### src/rtl/wav_dfi_upd_arb.sv
// DFI update / low-power arbiter: arbitrates PHY update, PHY master, controller
// update and low-power requests onto the DFI sideband and blocks MC traffic meanwhile.
module wav_dfi_upd_arb #(
   parameter int unsigned TLP_RESP     = 8,
   parameter int unsigned TCTRLUPD_MIN = 2,
   parameter int unsigned TCTRLUPD_MAX = 16,
   parameter int unsigned TPHYUPD_RESP = 16
) (
   input  logic       clock,
   input  logic       reset,
   input  logic       init_start,
   input  logic       mc_idle,
   input  logic       mc_ctrlupd_req,
   input  logic       mc_lp_req,
   input  logic [5:0] mc_lp_wakeup,
   input  logic       phyupd_req,
   input  logic [1:0] phyupd_type,
   input  logic       phymstr_req,
   input  logic       ctrlupd_ack,
   input  logic       lp_ctrl_ack,
   output logic       ctrlupd_req,
   output logic       phyupd_ack,
   output logic       phymstr_ack,
   output logic       lp_ctrl_req,
   output logic [5:0] lp_ctrl_wakeup,
   output logic       cmd_block,
   output logic       lp_denied,
   output logic [2:0] err,
   output logic [2:0] arb_state
);

   localparam int unsigned CW = $clog2(TCTRLUPD_MAX + 1);
   localparam int unsigned LW = $clog2(TLP_RESP + 1);
   localparam int unsigned PW = $clog2(TPHYUPD_RESP + 1);

   typedef enum logic [2:0] {
      IDLE    = 3'd0,
      DRAIN   = 3'd1,
      PHYUPD  = 3'd2,
      PHYMSTR = 3'd3,
      CTRLUPD = 3'd4,
      LP_REQ  = 3'd5,
      LP_ACT  = 3'd6,
      LP_EXIT = 3'd7
   } state_t;

   state_t        state;
   logic          winner_mstr;
   logic          ctrl_pend;
   logic          lp_ack_q;
   logic [CW-1:0] ctrl_cnt;
   logic [LW-1:0] lp_cnt;
   logic [PW-1:0] phy_wait;

   logic ctrl_go;
   logic phy_waiting;
   logic winner_req;
   logic unused_type;

   // The update type carries no arbitration meaning; every type is handled alike.
   assign unused_type = ^phyupd_type;

   assign ctrl_go = (state == IDLE) && !init_start && !phyupd_req && !phymstr_req &&
                    ctrl_pend && mc_idle;
   assign phy_waiting = (phyupd_req && !phyupd_ack) || (phymstr_req && !phymstr_ack);
   assign winner_req  = winner_mstr ? phymstr_req : phyupd_req;
   assign arb_state   = state;

   always_ff @(posedge clock) begin
      if (reset) begin
         state          <= IDLE;
         winner_mstr    <= 1'b0;
         ctrl_pend      <= 1'b0;
         lp_ack_q       <= 1'b0;
         ctrl_cnt       <= '0;
         lp_cnt         <= '0;
         phy_wait       <= '0;
         ctrlupd_req    <= 1'b0;
         phyupd_ack     <= 1'b0;
         phymstr_ack    <= 1'b0;
         lp_ctrl_req    <= 1'b0;
         lp_ctrl_wakeup <= '0;
         cmd_block      <= 1'b0;
         lp_denied      <= 1'b0;
         err            <= '0;
      end else begin
         lp_denied <= 1'b0;
         lp_ack_q  <= lp_ctrl_ack;

         // New pulses merge into the pending flag; a pulse on the entry cycle re-arms it.
         if (mc_ctrlupd_req)
            ctrl_pend <= 1'b1;
         else if (ctrl_go)
            ctrl_pend <= 1'b0;

         // Response timer for PHY-initiated requests, saturating at the limit.
         if (!phy_waiting)
            phy_wait <= '0;
         else if (phy_wait == PW'(TPHYUPD_RESP))
            err[0] <= 1'b1;
         else
            phy_wait <= phy_wait + PW'(1);

         if (lp_ack_q && !lp_ctrl_ack && lp_ctrl_req)
            err[2] <= 1'b1;

         case (state)
            IDLE: begin
               cmd_block <= 1'b0;
               if (!init_start) begin
                  if (phyupd_req) begin
                     winner_mstr <= 1'b0;
                     cmd_block   <= 1'b1;
                     state       <= DRAIN;
                  end else if (phymstr_req) begin
                     winner_mstr <= 1'b1;
                     cmd_block   <= 1'b1;
                     state       <= DRAIN;
                  end else if (ctrl_pend) begin
                     cmd_block <= 1'b1;
                     if (ctrl_go) begin
                        ctrlupd_req <= 1'b1;
                        ctrl_cnt    <= CW'(1);
                        state       <= CTRLUPD;
                     end
                  end else if (mc_lp_req) begin
                     lp_ctrl_req    <= 1'b1;
                     lp_ctrl_wakeup <= mc_lp_wakeup;
                     lp_cnt         <= LW'(1);
                     cmd_block      <= 1'b1;
                     state          <= LP_REQ;
                  end
               end
            end

            DRAIN: begin
               if (init_start || !winner_req) begin
                  cmd_block <= 1'b0;
                  state     <= IDLE;
               end else if (mc_idle) begin
                  if (winner_mstr) begin
                     phymstr_ack <= 1'b1;
                     state       <= PHYMSTR;
                  end else begin
                     phyupd_ack <= 1'b1;
                     state      <= PHYUPD;
                  end
               end
            end

            PHYUPD: begin
               if (!phyupd_req || init_start) begin
                  phyupd_ack <= 1'b0;
                  cmd_block  <= 1'b0;
                  state      <= IDLE;
               end
            end

            PHYMSTR: begin
               if (!phymstr_req || init_start) begin
                  phymstr_ack <= 1'b0;
                  cmd_block   <= 1'b0;
                  state       <= IDLE;
               end
            end

            CTRLUPD: begin
               if ((ctrl_cnt >= CW'(TCTRLUPD_MIN) && !ctrlupd_ack) ||
                   ctrl_cnt == CW'(TCTRLUPD_MAX)) begin
                  if (ctrlupd_ack && ctrl_cnt == CW'(TCTRLUPD_MAX))
                     err[1] <= 1'b1;
                  ctrlupd_req <= 1'b0;
                  cmd_block   <= 1'b0;
                  state       <= IDLE;
               end else begin
                  ctrl_cnt <= ctrl_cnt + CW'(1);
               end
            end

            LP_REQ: begin
               if (!mc_lp_req) begin
                  lp_ctrl_req <= 1'b0;
                  if (lp_ctrl_ack) begin
                     state <= LP_EXIT;
                  end else begin
                     cmd_block <= 1'b0;
                     state     <= IDLE;
                  end
               end else if (lp_ctrl_ack) begin
                  state <= LP_ACT;
               end else if (lp_cnt == LW'(TLP_RESP)) begin
                  lp_ctrl_req <= 1'b0;
                  lp_denied   <= 1'b1;
                  cmd_block   <= 1'b0;
                  state       <= IDLE;
               end else begin
                  lp_cnt <= lp_cnt + LW'(1);
               end
            end

            LP_ACT: begin
               if (!mc_lp_req) begin
                  lp_ctrl_req <= 1'b0;
                  state       <= LP_EXIT;
               end
            end

            LP_EXIT: begin
               if (!lp_ctrl_ack) begin
                  cmd_block <= 1'b0;
                  state     <= IDLE;
               end
            end

            default: state <= IDLE;
         endcase
      end
   end

endmodule

### config.mk
export PLATFORM = asap7
export DESIGN_NAME = wav_dfi_upd_arb
export DESIGN_NICKNAME = d
export VERILOG_FILES = /design/src/rtl/wav_dfi_upd_arb.sv
export SDC_FILE = /design/constraint.sdc
export NUM_CORES = 1
export LEC_CHECK = 0
export CORE_ASPECT_RATIO = 1.1
export CORE_MARGIN = 2
export CORE_UTILIZATION = 35
export CORNER = BC
export CTS_CLUSTER_DIAMETER = 30
export DETAILED_ROUTE_END_ITERATION = 10
export DONT_BUFFER_PORTS = 1
export PLACE_DENSITY_LB_ADDON = 0.25
export SLEW_MARGIN = 10
export SYNTH_ARGS = -nofsm -noshare
export SYNTH_HDL_FRONTEND = slang
export SYNTH_SLANG_ARGS = --single-unit
### constraint.sdc
# times in ps, capacitances in fF
create_clock -name clock -period 360 [get_ports clock]
set_input_delay 54 -clock clock [delete_from_list [all_inputs] [get_ports clock]]
set_output_delay 54 -clock clock [all_outputs]
set_load 5 [all_outputs]
Word-level counts from Yosys, hierarchy flattened --
Cells that the tools add are included.
Word-level totals: register bits 35, bits of input ports 18, output and inout port bits 18
Operators by class: $add $sub $neg 3, magnitude comparators 1, eq/ne operators 37, multiplexer cells 77, bitwise operators 7, reductions and logical operators 47
Operators by type and width (count):
- 3-bit two-way mux | 17
- 2-bit inequality test, second input constant | 21
- 1-bit two-way mux | 38
- 4-bit two-way mux | 8
- 5-bit two-way mux | 6
- 3-bit one-hot mux with 8 select lines | 1
- 7-bit AND reduction | 3
- 9-bit AND reduction | 2
- 3-bit == test, second input constant | 4
- 2-bit nonzero test | 6
- 1-bit logical AND | 11
- 5-bit by 1-bit adder with 5-bit output, second input constant | 2
- 5-bit == test, second input constant | 2
- 5-bit inequality test, second input constant | 2
- 5-bit one-hot mux with 2 select lines | 1
- 10-bit AND reduction | 1
- 5-bit AND reduction | 2
- 3-bit inequality test, second input constant | 3
- 1-bit logical NOT | 8
- 4-bit one-hot mux with 2 select lines | 1
- 1-bit inverter | 7
- 1-bit one-hot mux with 7 select lines | 1
- 7-bit nonzero test | 1
- 3-bit by 2-bit == test with 1-bit output, second input constant | 2
- other kinds (15) | 22

Longest topological paths before layout --
Gate-level depths: netlist of the first run.
word-level depth 12, depth in mapped cells 8, mapped depth without buffers 6

Worst setup path after synthesis of the first run --
No wires, ideal clock.
kind input port to flip-flop, start point input port mc_lp_req, end point register state[2], in the netlist arb_state[2], data arrival time 198.2 ps, required time 349.9 ps, path slack 151.7 ps, stages on the path 6, cell sequence INVx2 -> OR5x1 -> OA211x2 -> OA211x2 -> AO21x1 -> OA211x2
Between the ends: word-level cells in the longest chain between the ends 2, elaborated cells on any way between the ends 6
RTL lines:
- from (decl) | line 14 | input logic mc_lp_req,
- 5-bit inequality test (no line) (tied with other cells)
- 10-bit AND reduction (no line) / 3-bit one-hot mux with 8 select lines (equally long branches)
- to (signal assigned) | line 71 | state <= IDLE;
- to (signal assigned) | line 114 | state <= DRAIN;
- to (signal assigned) | line 118 | state <= DRAIN;
- to (decl) | line 47 | state_t state;
Several ways; a longest one is shown, not always the timed one. A chain may end at the register's enable or synchronous reset.

Worst setup path after layout of the first run --
start point register state[1], in the netlist arb_state[1], end point register state[2], in the netlist arb_state[2]
Between the ends: word-level cells in the longest chain between the ends 8, elaborated cells on any way between the ends 25
RTL lines:
- 3-bit logical NOT | line 63, 107
- 1-bit logical AND (4 in a row) | line 63 | assign ctrl_go = (state == IDLE) && !init_start && !phyupd_req && !phymstr_req &&
- 1-bit logical AND | line 64 | ctrl_pend && mc_idle;
- 5-bit inequality test (no line)
- 10-bit AND reduction (no line)
Several ways; a longest one is shown, not always the timed one.

==> results of run 1 <==
placed cells by master (no fill, tap or decap), types with 10 or more instances in the layout:
master    synthesis  final
NAND2x1          11     11
NOR2x1           12     12
OA21x2           12     12
AND2x2           11     11
DFFHQNx1         35     35
OA211x2          17     17
AO21x1           20     20
INVx1            39     39
OR3x1            12     12
AND3x1           11     11
AND4x1           10     10
Yosys cell counts, types with 3 or more instances:
| cell type | instances |
|---|---|
| AND4x1 | 10 |
| BUFx2 | 8 |
| OA211x2 | 17 |
| AO21x1 | 20 |
| INVx1 | 39 |
| AO221x1 | 5 |
| NAND2x1 | 11 |
| OR4x1 | 7 |
| NOR2x1 | 12 |
| OR2x2 | 6 |
| OAI21x1 | 7 |
| AOI21x1 | 7 |
| AO32x1 | 3 |
| DFFHQNx1 | 35 |
| AND3x1 | 11 |
| AND5x1 | 4 |
| BUFx3 | 3 |
| AND2x2 | 11 |
| OA21x2 | 12 |
| OR3x1 | 12 |
kinds of logic after synthesis:
logic type                Yosys count  share of synthesized area
DFF                                35                     0.3395
buffers and inverters              54                    0.09845
and+or+nand+nor                    88                     0.2779
xor gates and xnor gates            2                    0.01067
AOI/OAI and AO/OA                  75                     0.2735
area by class of cell:
type                       instances  area (um^2)
fill                             398        50.61
multi-input combinational        165        16.90
sequential                        35        10.21
tap                               70        2.041
inverter                          42        1.968
clock buffer                       6       0.5978
clock inverter                     2       0.1750
timing repair buffer               2       0.1750
per-stage QoR:
stage	hold slack [ps]	worst slack, ps	total power [mW]	utilization
4_1_cts	6.819	111.8	0.5092	0.3878
2_1_floorplan	35.34	151.7	0.4026	-
3_5_place_dp	36.65	107.1	0.4146	0.3785
5_1_grt	5.811	102.2	0.5246	0.3878
6_report	6.941	109.5	0.5081	0.3878
3_3_place_gp	36.13	106.6	0.4152	0.3785
worst max path at each step:
stage,start,end,cells after the start
2_1_floorplan,mc_lp_req,arb_state[2]$_SDFFE_PP0P_,6
6_report,arb_state[1]$_SDFFE_PP0P_,arb_state[2]$_SDFFE_PP0P_,6
5_1_grt,arb_state[1]$_SDFFE_PP0P_,arb_state[2]$_SDFFE_PP0P_,6
4_1_cts,arb_state[1]$_SDFFE_PP0P_,arb_state[2]$_SDFFE_PP0P_,6
3_3_place_gp,arb_state[1]$_SDFFE_PP0P_,arb_state[2]$_SDFFE_PP0P_,6
3_5_place_dp,arb_state[1]$_SDFFE_PP0P_,arb_state[2]$_SDFFE_PP0P_,6
flip-flops by register name, indices dropped and copies added (netlist names), 3 cells and up:
signal,cells
err,3
ctrl_cnt,5
arb_state,3
lp_cnt,4
phy_wait,5
lp_ctrl_wakeup,6
per-layer routing:
layer | share of wire | up-vias | wire (um)
M7 | 0 | - | 0
M1 | - | 888 | -
M4 | 0.13 | 14 | 80
M5 | 0.034 | 0 | 21
M3 | 0.43 | 118 | 270
M2 | 0.40 | 1124 | 252
M6 | 0 | 0 | 0
report_power, final:
part | switching, mW | internal (mW)
clock | 0.0575 | 0.0416
combinational | 0.117 | 0.0926
sequential | 0.0258 | 0.174
==> impl_metrics.tcl, run 1 <==
set metrics [dict create \
    min_to "err[2]$_SDFFE_PP0P_" \
    worst-path-max-fanout 15 \
    final_max_slew_viol_count 0 \
    yosys_most_used_dff "DFFHQNx1" \
    maxSlewHeadroom 0.6439 \
    fin_area_um2 32.06 \
    netlist_area_um2 30.06 \
    first_global_vias 1981 \
    avgRoutedWirePerCell_um 1.938 \
    drtAntennaViolNets 0 \
    top_usage_layer "M2" \
    grt-ovfl-total 0 \
    final_cells 322 \
    vias 2144 \
    num_rows 35 \
    m2_usage 0.09467 \
    yosysSeqAreaShare 0.3395 \
    cts_tree "done" \
    syn_nets 272 \
    avgSynthCellArea_um2 0.1184 \
    clk_pin_slew_ps 29 \
    reg2reg_to "arb_state[2]$_SDFFE_PP0P_" \
    critPathKind "flip-flop to flip-flop" \
    crit_chain "INVx8 > OR5x1 > OA211x2 > OA211x2 > NAND2x1 > OA211x2" \
    ir_drop_mv 3.246 \
    io_pins 36 \
    finalClockSkew_ps 4.074 \
    cts_sinks 35 \
    fp.dieH_um 13.72 \
    drtIter0Drc 50 \
    crit_family "flip-flops" \
    route.detailed.drc 0 \
    grt_max_degree 24 \
    tightest_slew_ps 113.9 \
    grt_setup_unrepaired "false" \
    placedCellCount 314 \
    ys_async_sr_fraction 0 \
    hp-start "reset" \
    coreArea_um2 82.67 \
    clockRootBuffer "BUFx2" \
    gr-usage-all-layers 0.04266 \
    finalCritPeriodShare 0.6959 \
    n_antenna_cell 0 \
    power_per_cell_area_nw_per_um2 15850 \
    setup_viol 0 \
    start_kind "flip-flop" \
    crit_path_max_incr_delay_ps 89 \
    via_per_inst 6.658 \
    die_area_um2 176.1 \
    crit_top_cell "OA211x2" \
    final_hold_viol_count 0 \
    clock_path_buffers 2 \
    synth.area.top_cells "DFFHQNx1, OA211x2, AO21x1" \
    fp.dieW_um 12.84 \
    insertion_delay_ps 41 \
    syn_to_final_growth_pct 6.644 \
    reg2reg_depth 6 \
    hp-class "primary input to flip-flop" \
    port-buffer-count 0 \
    outcome "finished, final reports clean" \
    postCtsHoldBufs 0 \
    hpwl_um 460.9 \
    cts_buffers 5 \
    initial_core_util 0.3637 \
    routed_wl_um 624 \
    cp_data_required_time_ps 395 \
    gp_congestion 0.5308 \
    min_period_ps 250.5 \
    grtUsagem3 0.07434 \
    dpl_cell_area_um2 31.29 \
    grt_pass1_wl_um 978 \
    p_leak_nw 19.56 \
    postCtsSetupRepairBufs 0 \
    r2r-start "arb_state[1]$_SDFFE_PP0P_" \
    yosys_warnings 1 \
    synth_top_area_share 0.3395 \
    hold-path-cell-count 1 \
    h-tree-depth 2 \
    setup.worst_path.end_class "flip-flop" \
    drv_cap 0 \
    drive_gt1_frac 0.2500 \
    finalSetupTns_ps 0 \
    ys_types 32 \
    layout.nets 269 \
    yosys_register_bits 35 \
    timing.critical_path.buf_inv 1 \
    dr.pass1.iters 3 \
    rrSetupSlack_ps 109 \
    fmax_ghz 3.992 \
    use_m4 0.02755 \
    synth_top_area_cell "DFFHQNx1" \
    crit_slowest_cell "DFFHQNx1" \
    arrival_ps 286 \
    cts-resized-gates 0 \
    syn-instance-count 254 \
]
Power figures use the tool's default switching activity.
==> run 2: changes to the inputs <==
Clock period 360 ps to 220 ps, I/O delays scaled along.
==> run 2 against run 1 <==
Effect of this change:
- wire length grew 6.1%
- combinational power grew 94%
- clock power grew 92%
- non-clock buffer count grew 24
- core utilization grew 2.7 points
- register-to-register slack lost 95 ps
- worst setup slack lost 95 ps
- worst hold slack lost 4.2 ps
- die area is the same
- critical path type unchanged
- largest cell class unchanged
==> impl_metrics.tcl, run 2 (synthesis results as in run 1) <==
set metrics [dict create \
    layout.nets 293 \
    rrSetupSlack_ps 15 \
    cts-resized-gates 0 \
    avgRoutedWirePerCell_um 1.913 \
    hpwl_um 483.4 \
    finalSetupTns_ps 0 \
    vias 2274 \
    critPathKind "flip-flop to flip-flop" \
    clock_path_buffers 2 \
    clk_pin_slew_ps 27 \
    crit_slowest_cell "DFFHQNx1" \
    grt_pass1_wl_um 1061 \
    n_antenna_cell 0 \
    min_to "ctrl_pend$_SDFFE_PP0P_" \
    h-tree-depth 2 \
    crit_family "buffers and inverters" \
    port-buffer-count 0 \
    fp.dieW_um 12.84 \
    netSwitchingFraction 0.3732 \
    combPwrFrac 0.451 \
    gp_congestion 0.5511 \
    finalClockSkew_ps 3.044 \
    final_max_slew_viol_count 0 \
    io_pins 36 \
    fp.dieH_um 13.72 \
    clockRootBuffer "BUFx2" \
    preCtsSetupSlack_ps 14.87 \
    gr-usage-all-layers 0.04561 \
    initial_core_util 0.3637 \
    arrival_ps 238 \
    largest_register "lp_ctrl_wakeup" \
    crit_path_max_incr_delay_ps 41 \
    p_int_mw 0.5653 \
    die_area_um2 176.1 \
    drtIter0Drc 69 \
    drive_gt1_frac 0.3152 \
    grt_setup_unrepaired "false" \
    dr.pass1.iters 3 \
    dpl_cell_area_um2 32.63 \
    grt_max_degree 21 \
    num_rows 35 \
    worst-path-max-fanout 20 \
    final_hold_viol_count 0 \
    routed_wl_um 662 \
    power_per_cell_area_nw_per_um2 26290 \
    maxSlewHeadroom 0.7367 \
    reg2reg_depth 8 \
    insertion_delay_ps 39 \
    p_leak_nw 21.88 \
    route.detailed.drc 0 \
    top_regs "lp_ctrl_wakeup x6, ctrl_cnt x5, phy_wait x5" \
    cts_buffers 5 \
    hold-path-cell-count 2 \
    coreArea_um2 82.67 \
    cts_tree "done" \
    cp_data_required_time_ps 252 \
    drv_cap 0 \
    via_per_inst 6.572 \
    p_switching_mw 0.3367 \
    mostFrequentLayoutCells "INVx1, DFFHQNx1, AO21x1" \
    tightest_slew_ps 84.26 \
    setup_viol 0 \
    finalCritPeriodShare 0.9327 \
    drtAntennaViolNets 0 \
    syn_to_final_growth_pct 14.11 \
    outcome "finished, final reports clean" \
    final_common_cell "INVx1" \
    setup_ws_ps 14.80 \
    grt-ovfl-total 0 \
    fin_area_um2 34.31 \
    p_clk_frac 0.210 \
    fin_hold_ws_ps 2.748 \
    fmax_ghz 4.873 \
    setup.worst_path.end_class "flip-flop" \
    hp-class "primary input to flip-flop" \
    hp-start "mc_ctrlupd_req" \
    seq_power_share 0.339 \
    timing.critical_path.buf_inv 4 \
    reg2reg_to "ctrl_cnt[4]$_SDFFE_PP0P_" \
    cts_sinks 35 \
    first_global_vias 2163 \
    start_kind "flip-flop" \
    largest_register_ffs 6 \
    crit_chain "BUFx6f > INVx2 > AND3x4 > OAI21x1 > BUFx3 > OR3x1 > AO221x1 > INVx1" \
    r2r-start "arb_state[2]$_SDFFE_PP0P_" \
    min_period_ps 205.2 \
    ir_drop_mv 4.872 \
]
-- run 2: through the flow --
stage / total power [mW] / utilization / instances
6_report: 0.9020 / 0.4150 / 346
5_1_grt: 0.9330 / 0.4150 / 346
4_1_cts: 0.9047 / 0.4141 / 345
3_5_place_dp: 0.7169 / 0.3947 / 328
3_3_place_gp: 0.7165 / 0.3947 / 328
2_1_floorplan: 0.6588 / - / 254
-- run 2: worst max-delay path by stage --
| stage | from | to | slack, ps | cells past startpoint |
|---|---|---|---|---|
| final | arb_state[2]$_SDFFE_PP0P_ | ctrl_cnt[4]$_SDFFE_PP0P_ | 15 | 8 |
| after global routing | arb_state[2]$_SDFFE_PP0P_ | ctrl_cnt[4]$_SDFFE_PP0P_ | 9 | 8 |
| after CTS | arb_state[0]$_SDFFE_PP0P_ | arb_state[2]$_SDFFE_PP0P_ | 17 | 7 |
| after detailed placement | arb_state[0]$_SDFFE_PP0P_ | arb_state[2]$_SDFFE_PP0P_ | 15 | 7 |
| after global placement | arb_state[0]$_SDFFE_PP0P_ | arb_state[2]$_SDFFE_PP0P_ | 16 | 7 |
| after floorplan | arb_state[0]$_SDFFE_PP0P_ | arb_state[2]$_SDFFE_PP0P_ | 14 | 6 |
-- run 2: power groups by stage --
stage,Combinational (mW),Clock (mW),Sequential (mW)
floorplan,0.341,0,0.318
global placement,0.401,0,0.316
detailed placement,0.401,0,0.316
CTS,0.407,0.191,0.306
global route,0.426,0.199,0.308
finish,0.406,0.190,0.306
-- run 2: area by class of cell --
cell class | count | area, um^2
Multi-Input combinational cell | 165 | 16.90
Fill cell | 433 | 48.36
Timing Repair Buffer | 26 | 2.245
Sequential cell | 35 | 10.21
Inverter | 42 | 1.968
Tap cell | 70 | 2.041
Clock inverter | 2 | 0.1458
Clock buffer | 6 | 0.8019
-- run 2: metal layers --
metal	global-route usage	vias up	wire [um]
M7	0	-	0
M6	0	0	0
M5	0.01131	0	17
M4	0.02597	13	72
M3	0.08269	106	294
M2	0.1035	1219	277
M1	-	936	-
-- run 2: what timing repair did --
item,4_1_cts,5_1_grt
hold buffers,9,1
setup buffers,0,0
hold endpoints to repair,17,1
-- run 2: worst register-to-register path, stage by stage, from the launching register on --
cell,delay [ps]
DFFHQNx1,41
BUFx6f,21
INVx2,22
AND3x4,28
OAI21x1,16
BUFx3,21
OR3x1,21
AO221x1,22
INVx1,7
==> run 3: changes to the inputs <==
Settings changed: ABC_AREA from default to 1.
==> run 3 against run 2 <==
Effect of this change:
- sequential power is 6% higher
- core utilization is 0.90 points lower
- register-to-register slack better by 2 ps
- highest routed layer unchanged
- largest cell class unchanged
- fmax is 1.0% higher
- sequential share of layout area is 2.8 points lower
- worst hold slack worse by 0.19 ps
- non-clock buffer count is 11 lower
- worst setup slack better by 2.0 ps
- flip-flop and latch count stayed put
- clock skew is 0.88 ps higher
==> impl_metrics.tcl, run 3 <==
set metrics [dict create \
    critPathKind "flip-flop to flip-flop" \
    fmax_ghz 4.922 \
    port-buffer-count 0 \
    finish.utilization 0.4060 \
    coreArea_um2 93.33 \
    worst-path-max-fanout 8 \
    synth.area.top_cells "DFFHQNx1, NOR2x1, INVx1" \
    largest_register "lp_ctrl_wakeup" \
    setup_viol 0 \
    cts_sinks 35 \
    finalCritPeriodShare 0.9235 \
    layout.nets 321 \
    num_rows 37 \
    avgSynthCellArea_um2 0.1193 \
    grt-ovfl-total 0 \
    gr-usage-all-layers 0.04175 \
    start_kind "flip-flop" \
    min_period_ps 203.2 \
    drive_gt1_frac 0.2270 \
    final_cells 378 \
    fillCellCount 484 \
    final_max_slew_viol_count 0 \
    yosysSeqAreaShare 0.2980 \
    setup.worst_path.end_class "flip-flop" \
    synth_top_area_share 0.2980 \
    postCtsSetupRepairBufs 0 \
    first_global_vias 2090 \
    top_regs "lp_ctrl_wakeup x6, ctrl_cnt x5, phy_wait x5" \
    power_per_cell_area_nw_per_um2 27210 \
    syn-instance-count 287 \
    final_hold_viol_count 0 \
    h-tree-depth 2 \
    setup_ws_ps 16.82 \
    dr.pass1.iters 5 \
    hp-class "primary input to flip-flop" \
    yosys_register_bits 35 \
    synth_commonest_cells "INVx1, DFFHQNx1, NOR2x1" \
    tightest_slew_ps 64.69 \
    yosys_warnings 1 \
    fp.dieH_um 14.37 \
    finalClockSkew_ps 3.919 \
    clk_pin_slew_ps 28 \
    clock_path_buffers 2 \
    cp_data_required_time_ps 247 \
    insertion_delay_ps 40 \
    maxSlewHeadroom 0.7979 \
    finalSetupTns_ps 0 \
    routed_wl_um 647 \
    synth_top_area_cell "DFFHQNx1" \
    initial_core_util 0.3670 \
    vias 2228 \
    yosysMostFrequentCell "INVx1" \
    gp_congestion 0.5037 \
    avgRoutedWirePerCell_um 1.712 \
    via_per_inst 5.894 \
    hpwl_um 530.3 \
    ys_types 32 \
    cts_buffers 5 \
    grt_pass1_wl_um 1039 \
    p_leak_nw 22.86 \
    cts-resized-gates 0 \
    syn_nets 305 \
    route.detailed.drc 0 \
    placedCellCount 361 \
    netlist_area_um2 34.25 \
    largest_register_ffs 6 \
    cts_tree "done" \
    grt_setup_unrepaired "false" \
    ys_async_sr_fraction 0 \
    fp.dieW_um 13.43 \
    rrSetupSlack_ps 17 \
    yosys_most_used_dff "DFFHQNx1" \
    mostFrequentLayoutCells "INVx1, NOR2x1, DFFHQNx1" \
    drtAntennaViolNets 0 \
    final_common_cell "INVx1" \
    syn_to_final_growth_pct 10.64 \
    drv_cap 0 \
    grt_max_degree 15 \
    clockRootBuffer "BUFx2" \
    preCtsSetupSlack_ps 20.52 \
    ir_drop_mv 4.367 \
    drtIter0Drc 29 \
    outcome "finished, final reports clean" \
    io_pins 36 \
    n_antenna_cell 0 \
    arrival_ps 230 \
    die_area_um2 193.1 \
]
[run 3: changes by cell type after synthesis, sizes merged, moves of 11 or more]
| cell | before | now |
|---|---|---|
| OAI21 | 7 | 19 |
| AOI21 | 7 | 20 |
| OA211 | 17 | 1 |
| INV | 42 | 58 |
| NAND2 | 11 | 29 |
| NAND3 | 1 | 12 |
| NOR2 | 12 | 42 |
| OR3 | 12 | 0 |
[run 3: layer usage]
layer	track usage	share of wire	wire length (um)
M7	0	0	0
M6	0	0	0
M5	0.01525	0.054	35
M4	0.01543	0.068	44
M3	0.08313	0.49	320
M2	0.08920	0.38	246
[run 3: path summary, 6_finish.rpt]
kind / from / cells past startpoint / end
hold reg to reg: ctrl_cnt[0]$_SDFFE_PP0P_ / 1 / ctrl_cnt[0]$_SDFFE_PP0P_
setup reg to reg: arb_state[1]$_SDFFE_PP0P_ / 9 / lp_cnt[3]$_SDFFE_PP0P_
hold / removal: mc_lp_wakeup[0] / 3 / lp_ctrl_wakeup[0]$_SDFFE_PP0P_
setup / recovery: arb_state[1]$_SDFFE_PP0P_ / 9 / lp_cnt[3]$_SDFFE_PP0P_
[run 3: worst max-delay path, cell delays in order, from the launching register on]
cell and delay [ps]:
DFFHQNx1 38, BUFx3 23, INVx8 13, NOR2x2 14, NAND2x2 19, NOR2x2 15, AO21x2 28, NAND2x2 18
NAND2x1 10, AOI21x1 9
[run 3: cell type report]
class | instances | area, um^2 | share of cell area
clock buffers | 6 | 0.5978 | 0.01578
clock inverters | 2 | 0.1750 | 0.004617
inverters | 59 | 3.106 | 0.08195
multi-input cells | 187 | 20.35 | 0.5371
flip-flops and latches | 35 | 10.21 | 0.2693
well taps | 74 | 2.158 | 0.05695
repair buffers | 15 | 1.298 | 0.03424
[run 3: cells by family (layout without fill, tap and decap cells)]
kind of cell / count (synthesis) / after routing / synth area share
AO/OA/AOI/OAI: 72 / 72 / 0.2337
XOR/XNOR: 2 / 2 / 0.009366
buffers and inverters: 65 / 82 / 0.1077
flip-flops: 35 / 35 / 0.2980
AND/OR/NAND/NOR: 113 / 113 / 0.3512
[run 3: timing repair]
item | 4_1_cts | 5_1_grt
setup endpoints to repair | 0 | 0
hold buffers | 8 | 1
endpoints found under the hold margin | 21 | 1
[run 3: metrics by stage]
stage / instance area [um^2] / total power, mW / hold slack (ps)
5_1_grt: 37.89 / 1.073 / 0.3686
3_3_place_gp: 36.46 / 0.8780 / 31.05
6_report: 37.89 / 1.031 / 2.556
3_5_place_dp: 36.46 / 0.8785 / 30.98
2_1_floorplan: 34.25 / 0.8307 / 34.55
4_1_cts: 37.82 / 1.042 / 0.6586
[run 3: power breakdown]
| group | internal [mW] | switching [mW] |
|---|---|---|
| registers | 0.296 | 0.0281 |
| logic | 0.189 | 0.358 |
| clock network | 0.0681 | 0.0920 |
| total | 0.553 | 0.478 |
